This run uses the IHP SG13G2 PDK with a modified .lib file. The gates' delay, capacitance and power values were changed, so the results differ from those of the original IHP SG13G2. The other PDK files (.lef, .gds, wire RC) are unchanged.

### config.mk
export PLATFORM = ihp-sg13g2
export DESIGN_NAME = hexdisp_bcd_driver
export DESIGN_NICKNAME = d
export VERILOG_FILES = /design/src/rtl/hexdisp_bcd_driver.sv
export SDC_FILE = /design/constraint.sdc
export NUM_CORES = 1
export LEC_CHECK = 0
export ABC_CLOCK_PERIOD_IN_PS = 1800
export BUFFER_PORTS_ARGS = -buffer_cell sg13g2_buf_4
export CORE_MARGIN = 20
export CORE_UTILIZATION = 40
export CTS_BUF_LIST = sg13g2_buf_4 sg13g2_buf_8 sg13g2_buf_16
export DETAILED_ROUTE_END_ITERATION = 8
export HOLD_SLACK_MARGIN = 0.05
export LIB_FILES = /design/modified/sg13g2_stdcell_typ_1p20V_25C.lib
export PLACE_DENSITY = 0.62
export SLEW_MARGIN = 25
export SYNTH_ARGS = -nofsm -noshare
export SYNTH_HDL_FRONTEND = slang
export SYNTH_SLANG_ARGS = --single-unit
### constraint.sdc
create_clock -name clk -period 1.8 [get_ports clk]
set_input_delay 0.36 -clock clk [delete_from_list [all_inputs] [get_ports clk]]
set_output_delay 0.36 -clock clk [all_outputs]
set_load 0.05 [all_outputs]
### src/rtl/hexdisp_bcd_driver.sv
// Eight-digit active-low 7-seg driver: hex nibbles, or decimal via a serial double-dabble engine.
// Latency: hex 1 cycle / decimal 33 cycles after trigger; inputs are ignored while busy, outputs swap atomically.
module hexdisp_bcd_driver #(
    parameter int BLANK_LZ = 1,
    parameter int ITER     = 32
) (
    input  logic        clk,
    input  logic        rst,
    input  logic [31:0] value,
    input  logic        dec_mode,
    output logic        busy,
    output logic        ovf,
    output logic [6:0]  hex0,
    output logic [6:0]  hex1,
    output logic [6:0]  hex2,
    output logic [6:0]  hex3,
    output logic [6:0]  hex4,
    output logic [6:0]  hex5,
    output logic [6:0]  hex6,
    output logic [6:0]  hex7
);

    typedef enum logic [1:0] {IDLE, CONV, LOAD} state_t;

    state_t           state_q, state_d;
    logic [31:0]      bin_sr_q, bin_sr_d;
    logic [39:0]      bcd_sr_q, bcd_sr_d;
    logic [5:0]       cnt_q, cnt_d;
    logic [31:0]      last_value_q, last_value_d;
    logic             last_mode_q, last_mode_d;
    logic             valid_q, valid_d;
    logic             ovf_q, ovf_d;
    logic [7:0][6:0]  seg_q, seg_d;

    logic [39:0]      bcd_adj;
    logic [31:0]      disp;
    logic [7:0][6:0]  seg_new;
    logic             seen;

    function automatic logic [6:0] seg7(input logic [3:0] d);
        case (d)
            4'h0: seg7 = 7'h40;  4'h1: seg7 = 7'h79;  4'h2: seg7 = 7'h24;  4'h3: seg7 = 7'h30;
            4'h4: seg7 = 7'h19;  4'h5: seg7 = 7'h12;  4'h6: seg7 = 7'h02;  4'h7: seg7 = 7'h78;
            4'h8: seg7 = 7'h00;  4'h9: seg7 = 7'h10;  4'hA: seg7 = 7'h08;  4'hB: seg7 = 7'h03;
            4'hC: seg7 = 7'h46;  4'hD: seg7 = 7'h21;  4'hE: seg7 = 7'h06;  default: seg7 = 7'h0E;
        endcase
    endfunction

    // Double-dabble correction: any BCD digit >= 5 gets +3 before the shift.
    always_comb begin
        bcd_adj = bcd_sr_q;
        for (int i = 0; i < 10; i++) begin
            if (bcd_sr_q[4*i +: 4] >= 4'd5)
                bcd_adj[4*i +: 4] = bcd_sr_q[4*i +: 4] + 4'd3;
        end
    end

    // Digit selection and leading-zero blanking, scanned from the top digit down.
    always_comb begin
        disp = last_mode_q ? bcd_sr_q[31:0] : bin_sr_q;
        seen = 1'b0;
        for (int i = 7; i >= 0; i--) begin
            if (disp[4*i +: 4] != 4'd0 || i == 0)
                seen = 1'b1;
            seg_new[i] = (seen || BLANK_LZ == 0) ? seg7(disp[4*i +: 4]) : 7'h7F;
        end
    end

    always_comb begin
        state_d      = state_q;
        bin_sr_d     = bin_sr_q;
        bcd_sr_d     = bcd_sr_q;
        cnt_d        = cnt_q;
        last_value_d = last_value_q;
        last_mode_d  = last_mode_q;
        valid_d      = valid_q;
        ovf_d        = ovf_q;
        seg_d        = seg_q;
        case (state_q)
            IDLE: begin
                if (!valid_q || value != last_value_q || dec_mode != last_mode_q) begin
                    bin_sr_d     = value;
                    last_value_d = value;
                    last_mode_d  = dec_mode;
                    bcd_sr_d     = '0;
                    cnt_d        = '0;
                    state_d      = dec_mode ? CONV : LOAD;
                end
            end
            CONV: begin
                {bcd_sr_d, bin_sr_d} = {bcd_adj[38:0], bin_sr_q, 1'b0};
                cnt_d = cnt_q + 6'd1;
                if (cnt_q == 6'(ITER - 1))
                    state_d = LOAD;
            end
            LOAD: begin
                seg_d   = seg_new;
                ovf_d   = last_mode_q && (bcd_sr_q[39:32] != 8'd0);
                valid_d = 1'b1;
                state_d = IDLE;
            end
            default: state_d = IDLE;
        endcase
    end

    always_ff @(posedge clk or posedge rst) begin
        if (rst) begin
            state_q      <= IDLE;
            bin_sr_q     <= '0;
            bcd_sr_q     <= '0;
            cnt_q        <= '0;
            last_value_q <= '0;
            last_mode_q  <= 1'b0;
            valid_q      <= 1'b0;
            ovf_q        <= 1'b0;
            seg_q        <= {8{7'h7F}};
        end else begin
            state_q      <= state_d;
            bin_sr_q     <= bin_sr_d;
            bcd_sr_q     <= bcd_sr_d;
            cnt_q        <= cnt_d;
            last_value_q <= last_value_d;
            last_mode_q  <= last_mode_d;
            valid_q      <= valid_d;
            ovf_q        <= ovf_d;
            seg_q        <= seg_d;
        end
    end

    assign busy = (state_q != IDLE);
    assign ovf  = ovf_q;
    assign hex0 = seg_q[0];
    assign hex1 = seg_q[1];
    assign hex2 = seg_q[2];
    assign hex3 = seg_q[3];
    assign hex4 = seg_q[4];
    assign hex5 = seg_q[5];
    assign hex6 = seg_q[6];
    assign hex7 = seg_q[7];

endmodule

### ihp-sg13g2_excerpts/config.mk
# From ihp-sg13g2/config.mk (excerpt)
# A value set with ?= is a default, which the design's own settings replace.
export DONT_USE_CELLS += \
sg13g2_lgcp_1 \
sg13g2_sighold \
sg13g2_slgcp_1 \
sg13g2_dfrbp_2
export MIN_ROUTING_LAYER    ?= Metal2
export MAX_ROUTING_LAYER    ?= Metal5
### ihp-sg13g2_excerpts/tech.lef
# From ihp-sg13g2/lef/sg13g2_tech.lef (excerpt)
LAYER Metal2
  TYPE ROUTING ;
  DIRECTION VERTICAL ;
  PITCH 0.48 ;
  WIDTH 0.20 ;
END Metal2
LAYER Metal3
  TYPE ROUTING ;
  DIRECTION HORIZONTAL ;
  PITCH 0.42 ;
  WIDTH 0.20 ;
END Metal3
LAYER Metal4
  TYPE ROUTING ;
  DIRECTION VERTICAL ;
  PITCH 0.48 ;
  WIDTH 0.20 ;
END Metal4
LAYER Metal5
  TYPE ROUTING ;
  DIRECTION HORIZONTAL ;
  PITCH 0.42 ;
  WIDTH 0.20 ;
END Metal5
# From ihp-sg13g2/lef/sg13g2_stdcell.lef (excerpt)
SITE CoreSite
  CLASS CORE ;
  SIZE 0.48 BY 3.78 ;
END CoreSite
### ihp-sg13g2_excerpts/setRC.tcl
# From ihp-sg13g2/setRC.tcl (excerpt)
# Resistance in kohm and capacitance in pF, per um of wire. Final timing uses extracted values instead.
set_layer_rc -layer Metal2 -resistance 2.53519E-03 -capacitance 1.69121E-04
set_layer_rc -layer Metal3 -resistance 1.54329E-03 -capacitance 1.82832E-04
set_layer_rc -layer Metal4 -resistance 6.31424E-04 -capacitance 1.66454E-04
set_layer_rc -layer Metal5 -resistance 6.84051E-04 -capacitance 8.57431E-05
set_wire_rc -signal -resistance 2.07259E-03 -capacitance 1.73072E-04
set_wire_rc -clock -resistance 2.48603E-03 -capacitance 1.44812E-04
### ihp-sg13g2_excerpts/modified/cells.lib
/* modified .lib (not the original values) */
/* An excerpt, not the whole library; the values are the modified ones that the flow read. Cells:
   for some kinds of gate, the type with the most total area after synthesis of run 1. It also
   covers part of the worst setup path after layout of run 1. Delay tables are given for some arcs
   of that path, cut to the rows and columns near its slews and loads. The other tables are samples,
   cut to their first index points. Other cells, attributes and tables are omitted. */
/* /design/modified/sg13g2_stdcell_typ_1p20V_25C.lib (modified) */
library (sg13g2_stdcell_typ_1p20V_25C) {
  delay_model : table_lookup;
  capacitive_load_unit (1,pf);
  leakage_power_unit : "1pW";
  time_unit : "1ns";
  voltage_unit : "1V";
  nom_voltage : 1.2;
  power_lut_template (POWER_7x7ds1) {
    variable_1 : input_transition_time;
    variable_2 : total_output_net_capacitance;
  }
  lu_table_template (TIMING_DELAY_7x7ds1) {
    variable_1 : input_net_transition;
    variable_2 : total_output_net_capacitance;
  }
  power_lut_template (passive_POWER_7x1ds1) {
    variable_1 : input_transition_time;
  }
  cell (sg13g2_a21o_1) {
    area : 12.7008;
    cell_leakage_power : 102.892;
    pin (X) {
      direction : "output";
      function : "((A1*A2)+B1)";
      max_capacitance : 0.3;
      timing () {
        related_pin : "A1";
        timing_sense : positive_unate;
        timing_type : combinational;
        cell_rise (TIMING_DELAY_7x7ds1) {
          index_1 ("0.0186, 0.0966, 0.174");
          index_2 ("0.001, 0.0234, 0.039");
          values ( \
            "0.0468458, 0.0878468, 0.113374", \
            "0.0676529, 0.108726, 0.134242", \
            "0.0823989, 0.124123, 0.149659" \
          );
        }
      }
    }
    pin (A1) {
      direction : "input";
      capacitance : 0.00266323;
    }
    pin (A2) {
      direction : "input";
      capacitance : 0.00275119;
    }
    pin (B1) {
      direction : "input";
      capacitance : 0.002579;
    }
  }
  cell (sg13g2_and2_1) {
    area : 9.072;
    cell_leakage_power : 74.3094;
    pin (X) {
      direction : "output";
      function : "(A*B)";
      max_capacitance : 0.3;
      timing () {
        related_pin : "A";
        timing_sense : positive_unate;
        timing_type : combinational;
        cell_rise (TIMING_DELAY_7x7ds1) {
          index_1 ("0.0186, 0.0966, 0.174");
          index_2 ("0.001, 0.0234, 0.039");
          values ( \
            "0.0616567, 0.125626, 0.16627", \
            "0.0915931, 0.156468, 0.197041", \
            "0.111238, 0.176881, 0.217665" \
          );
        }
      }
    }
    pin (A) {
      direction : "input";
      capacitance : 0.00259341;
    }
    pin (B) {
      direction : "input";
      capacitance : 0.00258684;
    }
  }
  cell (sg13g2_buf_1) {
    area : 7.2576;
    cell_leakage_power : 57.3648;
    pin (X) {
      direction : "output";
      function : "A";
      max_capacitance : 0.3;
      timing () {
        related_pin : "A";
        timing_sense : positive_unate;
        timing_type : combinational;
        cell_fall (TIMING_DELAY_7x7ds1) {
          index_1 ("0.0186, 0.0966, 0.174");
          index_2 ("0.0234, 0.039, 0.0648");
          values ( \
            "0.0949441, 0.125641, 0.176148", \
            "0.12508, 0.155835, 0.206382", \
            "0.143848, 0.174699, 0.225381" \
          );
        }
      }
    }
    pin (A) {
      direction : "input";
      capacitance : 0.00212759;
    }
  }
  cell (sg13g2_dfrbpq_1) {
    area : 48.9888;
    cell_leakage_power : 418.623;
    pin (Q) {
      direction : "output";
      function : "IQ";
      max_capacitance : 0.3;
      timing () {
        related_pin : "CLK";
        timing_sense : non_unate;
        timing_type : rising_edge;
        cell_fall (TIMING_DELAY_7x7ds1) {
          index_1 ("0.0186, 0.0966");
          index_2 ("0.039, 0.0648, 0.108");
          values ( \
            "0.124303, 0.153438, 0.202191", \
            "0.143618, 0.172738, 0.221413" \
          );
        }
      }
    }
    pin (CLK) {
      direction : "input";
      capacitance : 0.00274198;
      internal_power () {
        rise_power (passive_POWER_7x1ds1) {
          index_1 ("0.0186, 0.0966, 0.174");
          values ( \
            "0.00751182, 0.00724914, 0.00726709" \
          );
        }
      }
    }
    pin (D) {
      direction : "input";
      capacitance : 0.00140542;
    }
    pin (RESET_B) {
      direction : "input";
      capacitance : 0.00503579;
    }
    ff (IQ,IQN) {
      clear : "RESET_B'";
      clocked_on : "CLK";
      next_state : "D";
    }
  }
  cell (sg13g2_inv_1) {
    area : 5.4432;
    cell_leakage_power : 29.6115;
    pin (Y) {
      direction : "output";
      function : "!(A)";
      max_capacitance : 0.3;
      timing () {
        related_pin : "A";
        timing_sense : negative_unate;
        timing_type : combinational;
        cell_rise (TIMING_DELAY_7x7ds1) {
          index_1 ("0.0186, 0.0966, 0.174");
          index_2 ("0.001, 0.0234, 0.039");
          values ( \
            "0.0100767, 0.0415995, 0.0627871", \
            "0.0195184, 0.0624157, 0.0844476", \
            "0.0242351, 0.0789047, 0.103506" \
          );
        }
      }
    }
    pin (A) {
      direction : "input";
      capacitance : 0.00215059;
    }
  }
  cell (sg13g2_mux2_1) {
    area : 18.144;
    cell_leakage_power : 118.243;
    pin (X) {
      direction : "output";
      function : "(!S*A0)+(S*A1)";
      max_capacitance : 0.3;
      timing () {
        related_pin : "A0";
        timing_sense : positive_unate;
        timing_type : combinational;
        cell_rise (TIMING_DELAY_7x7ds1) {
          index_1 ("0.0186, 0.0966, 0.174");
          index_2 ("0.001, 0.0234");
          values ( \
            "0.0489904, 0.092782", \
            "0.0710123, 0.11501", \
            "0.0859981, 0.13055" \
          );
        }
      }
      internal_power () {
        related_pin : "S";
        rise_power (POWER_7x7ds1) {
          index_1 ("0.0186, 0.0966");
          index_2 ("0.001, 0.0234");
          values ( \
            "0.00753372, 0.00784962", \
            "0.00745791, 0.00775779" \
          );
        }
      }
    }
    pin (A0) {
      direction : "input";
      capacitance : 0.00211322;
    }
    pin (A1) {
      direction : "input";
      capacitance : 0.0021923;
    }
    pin (S) {
      direction : "input";
      capacitance : 0.00383824;
    }
  }
  cell (sg13g2_nand2_1) {
    area : 7.2576;
    cell_leakage_power : 66.6214;
    pin (Y) {
      direction : "output";
      function : "!(A*B)";
      max_capacitance : 0.3;
      timing () {
        related_pin : "A";
        timing_sense : negative_unate;
        timing_type : combinational;
        cell_fall (TIMING_DELAY_7x7ds1) {
          index_1 ("0.0966, 0.174");
          index_2 ("0.0234, 0.039, 0.0648");
          values ( \
            "0.155663, 0.216366, 0.315449", \
            "0.189126, 0.253979, 0.354764" \
          );
        }
      }
    }
    pin (A) {
      direction : "input";
      capacitance : 0.00288593;
    }
    pin (B) {
      direction : "input";
      capacitance : 0.00297812;
    }
  }
  cell (sg13g2_nor2_1) {
    area : 7.2576;
    cell_leakage_power : 44.7787;
    pin (Y) {
      direction : "output";
      function : "!(A+B)";
      max_capacitance : 0.3;
      timing () {
        related_pin : "A";
        timing_sense : negative_unate;
        timing_type : combinational;
        cell_rise (TIMING_DELAY_7x7ds1) {
          index_1 ("0.0186, 0.0966");
          index_2 ("0.001, 0.0234");
          values ( \
            "0.0289441, 0.119313", \
            "0.0452713, 0.140788" \
          );
        }
      }
    }
    pin (A) {
      direction : "input";
      capacitance : 0.0022197;
    }
    pin (B) {
      direction : "input";
      capacitance : 0.00213091;
    }
  }
  cell (sg13g2_o21ai_1) {
    area : 9.072;
    cell_leakage_power : 102.578;
    pin (Y) {
      direction : "output";
      function : "!((A1+A2)*B1)";
      max_capacitance : 0.3;
      timing () {
        related_pin : "A1";
        timing_sense : negative_unate;
        timing_type : combinational;
        cell_rise (TIMING_DELAY_7x7ds1) {
          index_1 ("0.0186, 0.0966, 0.174");
          index_2 ("0.001, 0.0234");
          values ( \
            "0.0481259, 0.161011", \
            "0.0686508, 0.184343", \
            "0.0819965, 0.204311" \
          );
        }
      }
      internal_power () {
        related_pin : "B1";
        rise_power (POWER_7x7ds1) {
          index_1 ("0.0186, 0.0966, 0.174");
          index_2 ("0.001, 0.0234");
          values ( \
            "0.00158805, 0.00206962", \
            "0.00144423, 0.0018483", \
            "0.00158327, 0.00171265" \
          );
        }
      }
    }
    pin (A1) {
      direction : "input";
      capacitance : 0.00333783;
    }
    pin (A2) {
      direction : "input";
      capacitance : 0.00330719;
    }
    pin (B1) {
      direction : "input";
      capacitance : 0.00317753;
    }
  }
  cell (sg13g2_or2_1) {
    area : 9.072;
    cell_leakage_power : 57.4475;
    pin (X) {
      direction : "output";
      function : "(A+B)";
      max_capacitance : 0.3;
      timing () {
        related_pin : "A";
        timing_sense : positive_unate;
        timing_type : combinational;
        cell_rise (TIMING_DELAY_7x7ds1) {
          index_1 ("0.0186, 0.0966");
          index_2 ("0.001, 0.0234, 0.039");
          values ( \
            "0.0411477, 0.0893089, 0.121015", \
            "0.0682772, 0.11682, 0.148565" \
          );
        }
      }
    }
    pin (A) {
      direction : "input";
      capacitance : 0.00254281;
    }
    pin (B) {
      direction : "input";
      capacitance : 0.00236603;
    }
  }
  cell (sg13g2_xnor2_1) {
    area : 14.5152;
    cell_leakage_power : 148.023;
    pin (Y) {
      direction : "output";
      function : "!(A^B)";
      max_capacitance : 0.3;
      timing () {
        related_pin : "A";
        timing_sense : non_unate;
        timing_type : combinational;
        cell_rise (TIMING_DELAY_7x7ds1) {
          index_1 ("0.0186, 0.0966");
          index_2 ("0.001, 0.0234, 0.039");
          values ( \
            "0.0266541, 0.0913434, 0.13541", \
            "0.0401495, 0.107106, 0.151351" \
          );
        }
      }
    }
    pin (A) {
      direction : "input";
      capacitance : 0.00460987;
    }
    pin (B) {
      direction : "input";
      capacitance : 0.00417241;
    }
  }
}
The following results are with the modified .lib, not the original.
# After elaboration in Yosys (flattened, before gate mapping)
# Memory sizes are Yosys's and may differ from the RTL's. A register that Yosys moved wholly into a read port is not among the register bits.
# Cells that the tools add are included.
# word_totals
register_bits,164
elab_cells,104
romBits,896
mem_count,8
latchBits,0
mem_bits_rw,0
# memory_table
name,depth,word_bits,rd,rd_clocked_by_memory_dff,wr,line_no,text
(no name shown),16,7,1,0,0,41,case (d)
(no name shown),16,7,1,0,0,41,
(no name shown),16,7,1,0,0,41,
(no name shown),16,7,1,0,0,41,
(no name shown),16,7,1,0,0,41,
(no name shown),16,7,1,0,0,41,
2 more memories,-,-,-,-,-,-,
# classes
magnitude_cmp,10
div,0
n_eq_ne,7
n_shift,0
n_reduce_logical,18
n_bitwise,0
mul,0
add_sub_neg,11
muxes,35
# ops
operator,count
$pmux 40 s2,1
$mux 32,2
$pmux 32 s2,1
$mux 7,7
$ge 4x3->1 const B,10
$mux 40,1
$add 4x2->4 const B,9
$mux 4,9
$ne 32x32->1,1
$reduce_bool 4->1,7
$pmux 6 s2,1
$reduce_bool 8->1,1
$mux 1,7
$add 6x1->6 const B,1
$eq 6x5->1 const B,1
$mux 2,3
$mux 6,1
$reduce_and 2->1,3
$ne 2x2->1 const B,2
$pmux 2 s2,1
$reduce_bool 2->1,2
$add 3x2->3 const B,1
$mux 3,1
$eq 2x1->1 const B,1
6 further kinds,7

# Longest topological paths before layout
# Gate-level depths: netlist of run 1.
# logic_depth
word_depth,10
ltp_mapped,11
mapped_depth_nobuf,6

# Worst setup path after synthesis of run 1
# Ideal clock, no wire load.
# synth_timing
path_type,input-to-reg
startpoint,in value[5]
endpoint,reg last_value_q[20]
path_slack_ns,0.613
stages,9
arrival_time_ns,1.127
t_required_ns,1.740
setup_ns,0.060
path_buffers,3
cell_sequence,nand2b_1 > nand4_1 > nor4_1 > nand4_1 > buf_1 > nand2b_1 > buf_1 > buf_2 > mux2_1
# synth_between
elab_chain_len,4
# synth_lines
item,line_no,text
from (decl),9,"input logic [31:0] value,"
$ne 32x32->1,81,if (!valid_q || value != last_value_q || dec_mode != last_mode_q) begin
$logic_or 1x1->1 (2 in a row),81,
$reduce_and 2->1 (no source line),-,
to (signal assigned),122,last_value_q <= last_value_d;
to (decl),29,"logic [31:0] last_value_q, last_value_d;"
# No other way between the ends.
# A chain may end at the register's enable or synchronous reset.

# Worst setup path in the final report of run 1
# layout_timing
startpoint,reg state_q[1]
endpoint,out busy
# layout_between
elab_chain_len,1
# layout_lines
item,line_no,text
from (decl),25,"state_t state_q, state_d;"
from (signal assigned),118,state_q <= state_d;
$reduce_bool 2->1,130,assign busy = (state_q != IDLE);
to (decl),11,"output logic busy,"
# No other way between the ends.

# Use of the excerpt's cells after synthesis of run 1
# synth_cell_usage
cell_type,count,area_um2
dfrbpq_1,171,8377.1
o21ai_1,167,1515.0
mux2_1,72,1306.4
buf_1,108,783.8
nor2_1,107,776.6
nand2_1,83,602.4
a21o_1,45,571.5
inv_1,96,522.5
xnor2_1,29,420.9
and2_1,37,335.7
or2_1,26,235.9
other types (23),389,4026.3
total,1330,19474.1

# Cell delays on the worst setup path of the routed design of run 1
# Loads are pin plus wire capacitance. Wire resistance can move a delay away from a plain table lookup.
# layout_path_start
path_type,reg-to-output
launch_clock_arrival_ns,0.3078
# layout_path_arcs
cell_type,arc,edge_in_out,wire_delay_in_ns,input_transition_ns,fanout,load_pF,cell_delay_ns
dfrbpq_1,CLK->Q,rise->fall,0.0000,0.0210,8,0.0454,0.1313
inv_1,A->Y,fall->rise,0.0008,0.0735,7,0.0370,0.0749
buf_1,A->X,rise->rise,0.0002,0.0769,5,0.0334,0.1480
nand2_1,A->Y,rise->fall,0.0007,0.1248,7,0.0287,0.1886
buf_1,A->X,fall->fall,0.0007,0.1674,6,0.0303,0.1554
buf_4,A->X,fall->fall,0.0010,0.0888,1,0.0529,0.1161
# layout_path_end
arrival_time_ns,1.1263
t_required_ns,1.4400
path_slack_ns,0.3137

The following results are with the modified .lib, not the original.
==> flow_summary_export.csv, run 1 <==
group,metric,value,unit
cts,cts_made_buffers,49,
drt,via_per_inst,6.27,
logic_synthesis,synthTopCellsByArea,"dfrbpq_1, o21ai_1, mux2_1, buf_1, nor2_1",
cts,cts_hold_buffers,0,
die,coreArea,0.0475,mm2
global_route,grt_max_degree,17,
cells_and_area,fin_util,47.4,%
placement,finalWeightedCongestion,0.518,
power_and_ir_drop,swShare,40.4,%
placement,preCtsSetupSlack,0.153,ns
die,num_rows,57,
setup_path,path_max_fanout,8,
timing,period_minus_slack,1.49,ns
logic_synthesis,ys_seq_area_share,43.0,%
setup_path,critical_path_class,"flip-flop to output pin",
logic_synthesis,synth_comb_area_leader,"simple AND/OR/NAND/NOR gates",
logic_synthesis,synth.distinct_cells,34,
run_status,failed_checks,"max-fanout violations",
global_route,grt_pass1_vias,9699,
cts,cts_resized,0,
setup_path,arrival,1.13,ns
cells_and_area,fin_area,0.0225,mm2
drt,drtIter0Drc,488,
min_path,hp-class,"flip-flop to flip-flop",
die,fp.dieW,261,um
timing,maxSlewHeadroom,88.3,%
logic_synthesis,yosys_register_bits,171,
timing,drv_fanout,1,
setup_path,required,1.44,ns
placement,dp.cells,1433,
cts,insertion_delay,0.31,ns
timing,worst_slack,0.314,ns
cells_and_area,final_cell_mix,"dfrbpq_1, o21ai_1, buf_1, nor2_1, buf_4",
cells_and_area,layout_commonest_cell,"dfrbpq_1",
logic_synthesis,muxShareOfSynthArea,6.71,%
power_and_ir_drop,power_frac_comb,44.1,%
global_route,grt_usage,7.66,%
cts,clkSlewWorstSetupHoldPaths,0.03,ns
logic_synthesis,synth_top_area_cell,"dfrbpq_1",
run_status,outcome,"complete, but fails checks",
cells_and_area,fin_cells,1493,
cts,tritoncts,"done",
power_and_ir_drop,power_frac_seq,35.5,%
cells_and_area,nets,1519,
global_route,overflow,0,
timing,worstMarginPinSlew,0.292,ns
power_and_ir_drop,leakagePower,1370,nW
logic_synthesis,syn-cell-area,0.0195,mm2
timing,hold_viol_final,0,
logic_synthesis,synth_nets,1365,
setup_path,cp-end-kind,"output pin",
die,tap_cells,0,
power_and_ir_drop,ir_worst_vdd,26.5,mV
cts,clkSinkCount,171,
timing,rsz0062_at_grt,"false",
timing,drv_slew,0,
logic_synthesis,synthCells,1330,
die,die_y,261,um
power_and_ir_drop,p_switching,6.32,mW
timing,finalCritPeriodShare,82.6,%
cells_and_area,drive_gt1_share,11.8,%
drt,routedWlPerCell,26.4,um
placement,dp_hpwl,30.3,mm
timing,fin_worst_skew,0.00642,ns
cells_and_area,area_growth,15.4,%
cts,htree_levels,5,
cts,clockBufferDepth,3,
logic_synthesis,yosys.area_share.xor_xnor,3.28,%
timing,max_freq,0.673,GHz
drt,wirelength,39.4,mm
cells_and_area,insertedDiodeCount,0,
logic_synthesis,synth-compound-area-share,16.6,%
drt,firstDrtPassIters,4,
setup_path,regToRegSetupSlack,0.39,ns
cts,root_buffer,"buf_8",
placement,io_buffers,92,
die,io_pins,93,
job,max_cap_viol_count,0,
logic_synthesis,yosysTopAreaCellShare,43.0,%
logic_synthesis,yosys_warnings,1,
logic_synthesis,syn_avg_cell_area,14.6,um2
global_route,antenna_found_initial,0,
placement,place_area,0.0208,mm2
global_route,grt_pass1_wl,62.2,mm
drt,ant_nets,0,
drt,post-route-drc-count,0,
setup_path,cp-start-kind,"flip-flop",
drt,via_count,9365,
die,die_area,0.0679,mm2
logic_synthesis,yosys.area_share.simple,21.8,%
power_and_ir_drop,p_per_area,696,mW/mm2
cts,cts_setup_buffers,0,
timing,tns,0,ns
die,initial_core_util,41.0,%
timing,setup_viol,0,
power_and_ir_drop,internal_power,9.33,mW
power_and_ir_drop,clkPwrFrac,20.4,%
-- through the flow --
| step | hold WS [ns] | power [mW] |
|---|---|---|
| 2_1_floorplan | 0.142 | 10.6 |
| 3_3_place_gp | 0.149 | 12.4 |
| 4_1_cts | 0.154 | 15.8 |
| 5_1_grt | 0.144 | 16.8 |
| 6_report | 0.153 | 15.7 |
| 3_5_place_dp | 0.150 | 12.5 |
-- state kept, by name (all words and copies together) (netlist names), 7 cells and up --
register and flops:
bin_sr_q 32, hex0 7, last_value_q 32, bcd_sr_q 40, hex5 7, hex1 7
hex6 7, hex4 7, hex3 7, hex2 7, hex7 7
-- power by group through the flow --
stage | sequential [mW] | combinational, mW | clock, mW
6_report | 5.55 | 6.90 | 3.20
5_1_grt | 5.71 | 7.69 | 3.42
4_1_cts | 5.58 | 6.94 | 3.24
3_5_place_dp | 5.60 | 6.91 | 0
3_3_place_gp | 5.60 | 6.84 | 0
2_1_floorplan | 5.22 | 5.33 | 0
-- Yosys cell counts --
cell        n
a21oi_2     1
o21ai_1   167
nand3_1    31
and3_1      2
xor2_1     15
buf_1     108
nor4_2      2
inv_1      96
a21o_1     45
dfrbpq_1  171
a21oi_1    48
buf_4       4
or4_1       2
nor3_2      1
nor3_1     78
a22oi_1    43
mux2_1     72
nand2_1    83
nand3b_1    7
or2_1      26
buf_2      21
and2_1     37
xnor2_1    29
nand2_2     2
nor2b_1    22
or3_1       3
nand2b_1   66
and4_1      2
buf_8       1
buf_16      2
nor4_1      2
a221oi_1   16
nand4_1    18
nor2_1    107
-- critical path: stages, from the launching register on --
cell and delay (ns):
dfrbpq_1 0.13, inv_1 0.07, buf_1 0.15, nand2_1 0.19
buf_1 0.16, buf_4 0.12
-- worst paths after layout --
check / from / end / cells after the start
worst max-delay path: state_q[1] / busy / 5
worst min-delay path: hex1[1] / hex1[1] / 2
worst max register to register: last_mode_q / hex2[1] / 10
worst min register to register: hex1[1] / hex1[1] / 2
max in group asynchronous: rst / hex4[2] / 5
min in group asynchronous: rst / last_value_q[14] / 3
-- cell type report --
| cell class | count | area, um2 |
|---|---|---|
| fillers | 2841 | 25000 |
| multi-input cells | 927 | 9430 |
| flip-flops and latches | 171 | 8380 |
| repair buffers | 239 | 2490 |
| clock buffers | 60 | 1660 |
| inverters | 96 | 523 |
-- routing by layer --
metal | wire, um | global-route usage [%] | vias up | share of wire, %
Metal4 | 657 | 0 | 0 | 1.7
Metal5 | 0 | 0 | - | 0
Metal3 | 19800 | 13.8 | 131 | 50
Metal1 | - | - | 4935 | -
Metal2 | 18900 | 17.1 | 4299 | 48
-- logic make-up (layout without fill, tap and decap cells) --
family | Yosys count | in the layout
mux | 72 | 72
flops | 171 | 171
compound gates | 320 | 320
buf+inv | 232 | 395
simple gates | 491 | 491
xor+xnor | 44 | 44
No activity file was read; power rests on OpenSTA's default activity.
==> run 2: changes to the inputs <==
Settings changed: ABC_CLOCK_PERIOD_IN_PS 1800 to 1400, PLACE_DENSITY 0.62 to 0.6.
Clock period 1.8 ns to 1.4 ns, I/O delays scaled along.
The following results are with the modified .lib, not the original.
==> run 2 against run 1 <==
The run still ends with max-fanout violations unresolved. Register-to-register slack worse by 0.23 ns. Combinational power up 30%. Clock skew about the same. Final cell count up 0.94%. Critical path depth unchanged. Count of clock-buffer cells in the layout unchanged.
==> flow_summary_export.csv, run 2 (synthesized netlist as in run 1, its figures left out) <==
group,metric,value,unit
cts,clkSlewWorstSetupHoldPaths,0.02,ns
power_and_ir_drop,p_switching,8.15,mW
cts,clockBufferDepth,3,
timing,maxSlewHeadroom,87.8,%
timing,period_minus_slack,1.25,ns
setup_path,cp-endpoint,"busy",
timing,max_freq,0.798,GHz
timing,worstMarginPinSlew,0.306,ns
placement,place_area,0.0210,mm2
timing,drv_fanout,1,
power_and_ir_drop,clkPwrFrac,20.4,%
setup_path,arrival,0.97,ns
global_route,grt_usage,7.71,%
drt,firstDrtPassIters,4,
drt,ant_nets,0,
cells_and_area,drive_gt1_share,12.5,%
drt,via_count,9309,
cts,cts_resized,0,
die,num_rows,57,
setup_path,critPathLaunch,"state_q[1]",
setup_path,rr_worst_depth,9,
setup_path,r2r_start,"last_mode_q",
placement,preCtsSetupSlack,-0.0191,ns
drt,wl_metal2,19.3,mm
cells_and_area,nets,1533,
die,fp.dieW,261,um
run_status,outcome,"complete, but fails checks",
drt,post-route-drc-count,0,
timing,drv_slew,0,
cts,tritoncts,"done",
power_and_ir_drop,internal_power,12.1,mW
cts,cts_hold_buffers,0,
power_and_ir_drop,p_per_area,891,mW/mm2
placement,io_buffers,92,
cts,clkSinkCount,171,
drt,drtIter0Drc,459,
die,initial_core_util,41.0,%
global_route,antenna_found_initial,0,
power_and_ir_drop,leakagePower,1360,nW
cts,cts_made_buffers,49,
setup_path,critical_path_class,"flip-flop to output pin",
cells_and_area,layout_commonest_cell,"dfrbpq_1",
timing,rsz0062_at_grt,"false",
power_and_ir_drop,ir_worst_vdd,16.3,mV
cts,insertion_delay,0.31,ns
setup_path,r2r_end,"bcd_sr_q[37]",
placement,dp_hpwl,30.5,mm
timing,fin_worst_skew,0.00662,ns
timing,finalCritPeriodShare,89.6,%
placement,finalWeightedCongestion,0.513,
timing,setup_viol,0,
drt,metal4_length,686,um
setup_path,required,1.12,ns
die,io_pins,93,
min_path,hp-class,"input pin to flip-flop",
cells_and_area,largestRegisters,"bcd_sr_q x40, bin_sr_q x32, last_value_q x32",
drt,wirelength,39.8,mm
power_and_ir_drop,swShare,40.3,%
cells_and_area,top_register,"bcd_sr_q",
global_route,overflow,0,
cells_and_area,fin_area,0.0227,mm2
setup_path,regToRegSetupSlack,0.16,ns
global_route,grt_pass1_vias,9677,
timing,hold_viol_final,0,
cts,htree_levels,5,
cells_and_area,fill_cells,2799,
global_route,grt_pass1_wl,63.1,mm
cts,root_buffer,"buf_8",
power_and_ir_drop,power_frac_comb,44.4,%
timing,worst_slack,0.146,ns
die,die_y,261,um
cells_and_area,area_growth,16.5,%
setup_path,path_max_fanout,7,
setup_path,cp-start-kind,"flip-flop",
setup_path,cp-end-kind,"output pin",
drt,top_layer_used,"Metal4",
drt,wl_metal3,19.9,mm
run_status,failed_checks,"max-fanout violations",
cells_and_area,final_cell_mix,"dfrbpq_1, o21ai_1, buf_1, buf_4, nor2_1",
job,max_cap_viol_count,0,
cts,cts_setup_buffers,0,
drt,via_per_inst,6.18,
power_and_ir_drop,p_total,20.2,mW
cells_and_area,seqCellArea,0.00838,mm2
cells_and_area,largest_reg_flops,40,
global_route,grt_max_degree,17,
die,coreArea,0.0475,mm2
cells_and_area,multi_input_area,0.00943,mm2
timing,whs,0.103,ns
die,tap_cells,0,
drt,routedWlPerCell,26.4,um
power_and_ir_drop,power_frac_seq,35.3,%
cells_and_area,insertedDiodeCount,0,
die,die_area,0.0679,mm2
## run 2: changes by cell type in the layout (fill, tap and decap cells not counted)
cell,before,now
buf_1,129,132
buf_2,13,17
buf_4,105,108
buf_8,36,40
inv_1,96,95
inv_2,0,1
## run 2: critical path, cell delays in order (launching register included)
cell and delay, ns:
dfrbpq_1 0.09, inv_1 0.04, buf_1 0.16, nand2_1 0.11, buf_1 0.14, buf_4 0.12
## run 2: per-layer routing
metal / vias to the layer above / GRT usage (%)
Metal1: 4961 / -
Metal2: 4219 / 17.4
Metal3: 129 / 13.8
Metal4: 0 / 0
Metal5: - / 0
## run 2: worst min path at each step
stage                    from  depth (start not counted)          endpoint
CTS                 value[21]                          2  last_value_q[21]
floorplan             hex0[4]                          2           hex0[4]
global placement      hex1[2]                          2           hex1[2]
global route        value[21]                          2  last_value_q[21]
detailed placement    hex1[1]                          2           hex1[1]
finish              value[14]                          2  last_value_q[14]
## run 2: layout make-up
class / count / share of cell area (%)
clock buffer: 60 / 7.34
timing repair buffer: 253 / 11.8
sequential: 171 / 36.9
inverter: 96 / 2.31
multi-input combinational: 927 / 41.6
## run 2: power by group through the flow
stage,sequential [mW],clock (mW),combinational [mW]
4_1_cts,7.17,4.17,9.01
3_3_place_gp,7.18,0,8.88
5_1_grt,7.32,4.39,9.94
3_5_place_dp,7.20,0,8.97
6_report,7.13,4.11,8.97
2_1_floorplan,6.70,0,6.86
## run 2: metrics by stage
stage | utilization [%] | instances | TNS [ns]
6_report | 47.8 | 1507 | 0
5_1_grt | 47.8 | 1507 | 0
4_1_cts | 47.8 | 1507 | 0
3_5_place_dp | 44.3 | 1447 | -0.185
3_3_place_gp | 44.3 | 1447 | -0.120
2_1_floorplan | - | 1330 | 0
==> run 3: changes to the inputs <==
Settings changed: ABC_AREA from default to 1.
The following results are with the modified .lib, not the original.
==> run 3 against run 2 <==
The flow still finishes with violations (max-fanout violations). Final area rose by 2.2%. Synthesized cell count rose by 22%. Sequential power rose by 6.0%. Combinational power rose by 16%. Utilization fell by 0.51 points. Via count rose by 8.4%. First-iteration DRC count fell by 9.2%. Non-clock buffer count fell by 43. Critical path depth rose by 6. Critical endpoint is now hex1[0].
==> flow_summary_export.csv, run 3 <==
group,metric,value,unit
power_and_ir_drop,leakagePower,1380,nW
die,die_area,0.0697,mm2
timing,finalCritPeriodShare,83.9,%
cts,cts_made_buffers,49,
logic_synthesis,ys_seq_area_share,41.7,%
cells_and_area,insertedDiodeCount,0,
die,initial_core_util,40.9,%
cts,cts_resized,0,
logic_synthesis,synth_common_cells,"nor2_1, inv_1, dfrbpq_1",
global_route,grt_pass1_vias,10200,
cells_and_area,drive_gt1_share,12.4,%
timing,drv_slew,0,
min_path,min-delay-start,"value[26]",
job,max_cap_viol_count,0,
logic_synthesis,syn_avg_cell_area,12.3,um2
logic_synthesis,synth_nets,1661,
timing,worstMarginPinSlew,0.267,ns
timing,maxSlewHeadroom,89.3,%
setup_path,cpMostUsedCell,"buf_1",
setup_path,path_delay_family,"buffers and inverters",
setup_path,r2r_start,"last_mode_q",
logic_synthesis,yosys_register_bits,171,
placement,io_buffers,92,
die,num_rows,58,
setup_path,crit_chain,"buf_1, buf_1, a21oi_2, inv_1, nor2_2, nand2_1, nor4_2, buf_1, a21oi_1, nor2_2, inv_1",
run_status,outcome,"complete, but fails checks",
timing,period_minus_slack,1.17,ns
cells_and_area,area_growth,15.5,%
cts,htree_levels,5,
drt,ant_nets,0,
cells_and_area,fin_util,47.3,%
logic_synthesis,synth-main-ff-cell,"dfrbpq_1",
setup_path,arrival,1.43,ns
timing,worst_slack,0.226,ns
drt,drtIter0Drc,417,
drt,via_per_inst,5.51,
drt,routedWlPerCell,21.2,um
global_route,grt_max_degree,17,
power_and_ir_drop,p_total,22.1,mW
timing,rsz0062_at_grt,"false",
global_route,overflow,0,
cells_and_area,top_register,"bcd_sr_q",
setup_path,cpMaxStageDelayCell,"buf_1",
placement,dp_hpwl,31.1,mm
die,coreArea,0.0490,mm2
min_path,whs_path_depth,3,
cells_and_area,largest_reg_flops,40,
die,die_y,264,um
global_route,antenna_found_initial,0,
cts,insertion_delay,0.32,ns
timing,drv_fanout,1,
power_and_ir_drop,ir_worst_vdd,24.9,mV
cts,clkSinkCount,171,
drt,wirelength,38.8,mm
setup_path,cp.depth,11,
cells_and_area,layout_commonest_cell,"nor2_1",
cells_and_area,fin_area,0.0232,mm2
setup_path,path_max_fanout,8,
die,tap_cells,0,
setup_path,rr_worst_depth,11,
timing,hold_viol_final,0,
drt,firstDrtPassIters,4,
timing,max_freq,0.852,GHz
cells_and_area,largestRegisters,"bcd_sr_q x40, bin_sr_q x32, last_value_q x32",
placement,dp.cells,1773,
timing,whs,0.0825,ns
timing,fin_worst_skew,0.00930,ns
drt,via_count,10100,
logic_synthesis,synthTopCellsByArea,"dfrbpq_1, nor2_1, inv_1, a21oi_1, nor3_1",
cells_and_area,final_cell_mix,"nor2_1, inv_1, dfrbpq_1, a21oi_1, nor3_1",
logic_synthesis,yosys_warnings,1,
cts,cts_hold_buffers,0,
placement,preCtsSetupSlack,0.0755,ns
setup_path,crit_buf_inv,5,
power_and_ir_drop,p_per_area,951,mW/mm2
setup_path,required,1.65,ns
setup_path,cp-end-kind,"flip-flop",
cells_and_area,nets,1859,
timing,setup_viol,0,
logic_synthesis,yosysMostFrequentCell,"nor2_1",
setup_path,r2r_end,"hex1[0]",
min_path,hp-class,"input pin to flip-flop",
placement,finalWeightedCongestion,0.503,
die,fp.dieW,264,um
drt,post-route-drc-count,0,
cells_and_area,fin_cells,1833,
setup_path,regToRegSetupSlack,0.23,ns
run_status,failed_checks,"max-fanout violations",
logic_synthesis,synth.distinct_cells,28,
cts,tritoncts,"done",
logic_synthesis,syn-cell-area,0.0201,mm2
global_route,grt_pass1_wl,62.3,mm
setup_path,critical_path_class,"flip-flop to flip-flop",
timing,tns,0,ns
global_route,grt_usage,7.42,%
logic_synthesis,synthCells,1626,
die,io_pins,93,
setup_path,cp-start-kind,"flip-flop",
setup_path,slowest_delay,0.17,ns
logic_synthesis,synth_top_area_cell,"dfrbpq_1",
placement,place_area,0.0215,mm2
logic_synthesis,yosysTopAreaCellShare,41.7,%
cts,clkSlewWorstSetupHoldPaths,0.02,ns
cts,root_buffer,"buf_8",
min_path,worstHoldEndpoint,"last_value_q[26]",
cts,cts_setup_buffers,0,
cts,clockBufferDepth,3,
-- run 3: changes by cell type after synthesis, sizes merged, moves of 72 or more --
cell,before,now
nor2,107,452
inv,96,402
o21ai,167,5
a21oi,49,186
buf,136,63
mux2,72,0
-- run 3: report_power, final --
group / internal, mW / total (mW) / switching (mW)
combinational: 3.66 / 10.4 / 6.77
sequential: 6.64 / 7.56 / 0.920
clock: 2.49 / 4.07 / 1.58
total: 12.8 / 22.1 / 9.27
-- run 3: worst register-to-register path, stage delays in order, from the launching register on --
cell and delay (ns):
dfrbpq_1 0.13, buf_1 0.15, buf_1 0.14, a21oi_2 0.07
inv_1 0.04, nor2_2 0.06, nand2_1 0.11, nor4_2 0.15
buf_1 0.17, a21oi_1 0.07, nor2_2 0.03, inv_1 0.01
-- run 3: area by class of cell --
cell class	instances	area (um2)
fillers	3066	25900
repair buffers	210	2320
multi-input cells	990	8620
flip-flops and latches	171	8380
inverters	402	2200
clock buffers	60	1660
-- run 3: cell families (layout without fill, tap and decap cells) --
group	after synthesis	in the layout	synth area share, %
buf+inv	465	672	15.4
simple gates	706	706	28.1
xor+xnor	26	26	1.88
compound gates	258	258	12.9
flops	171	171	41.7
-- run 3: how the worst max path moves through the flow --
stage                         to  slack, ns         from
detailed placement   bcd_sr_q[8]       0.08    value[12]
finish                   hex1[0]       0.23  last_mode_q
global placement    bcd_sr_q[39]       0.11    value[12]
CTS                      hex1[0]       0.23  last_mode_q
floorplan            bcd_sr_q[0]       0.36          rst
global route             hex1[0]       0.11  last_mode_q
-- run 3: metal layers --
metal | global-route usage, % | routed length (um)
Metal5 | 0 | 0
Metal2 | 16.4 | 18500
Metal4 | 0 | 590
Metal3 | 13.5 | 19700
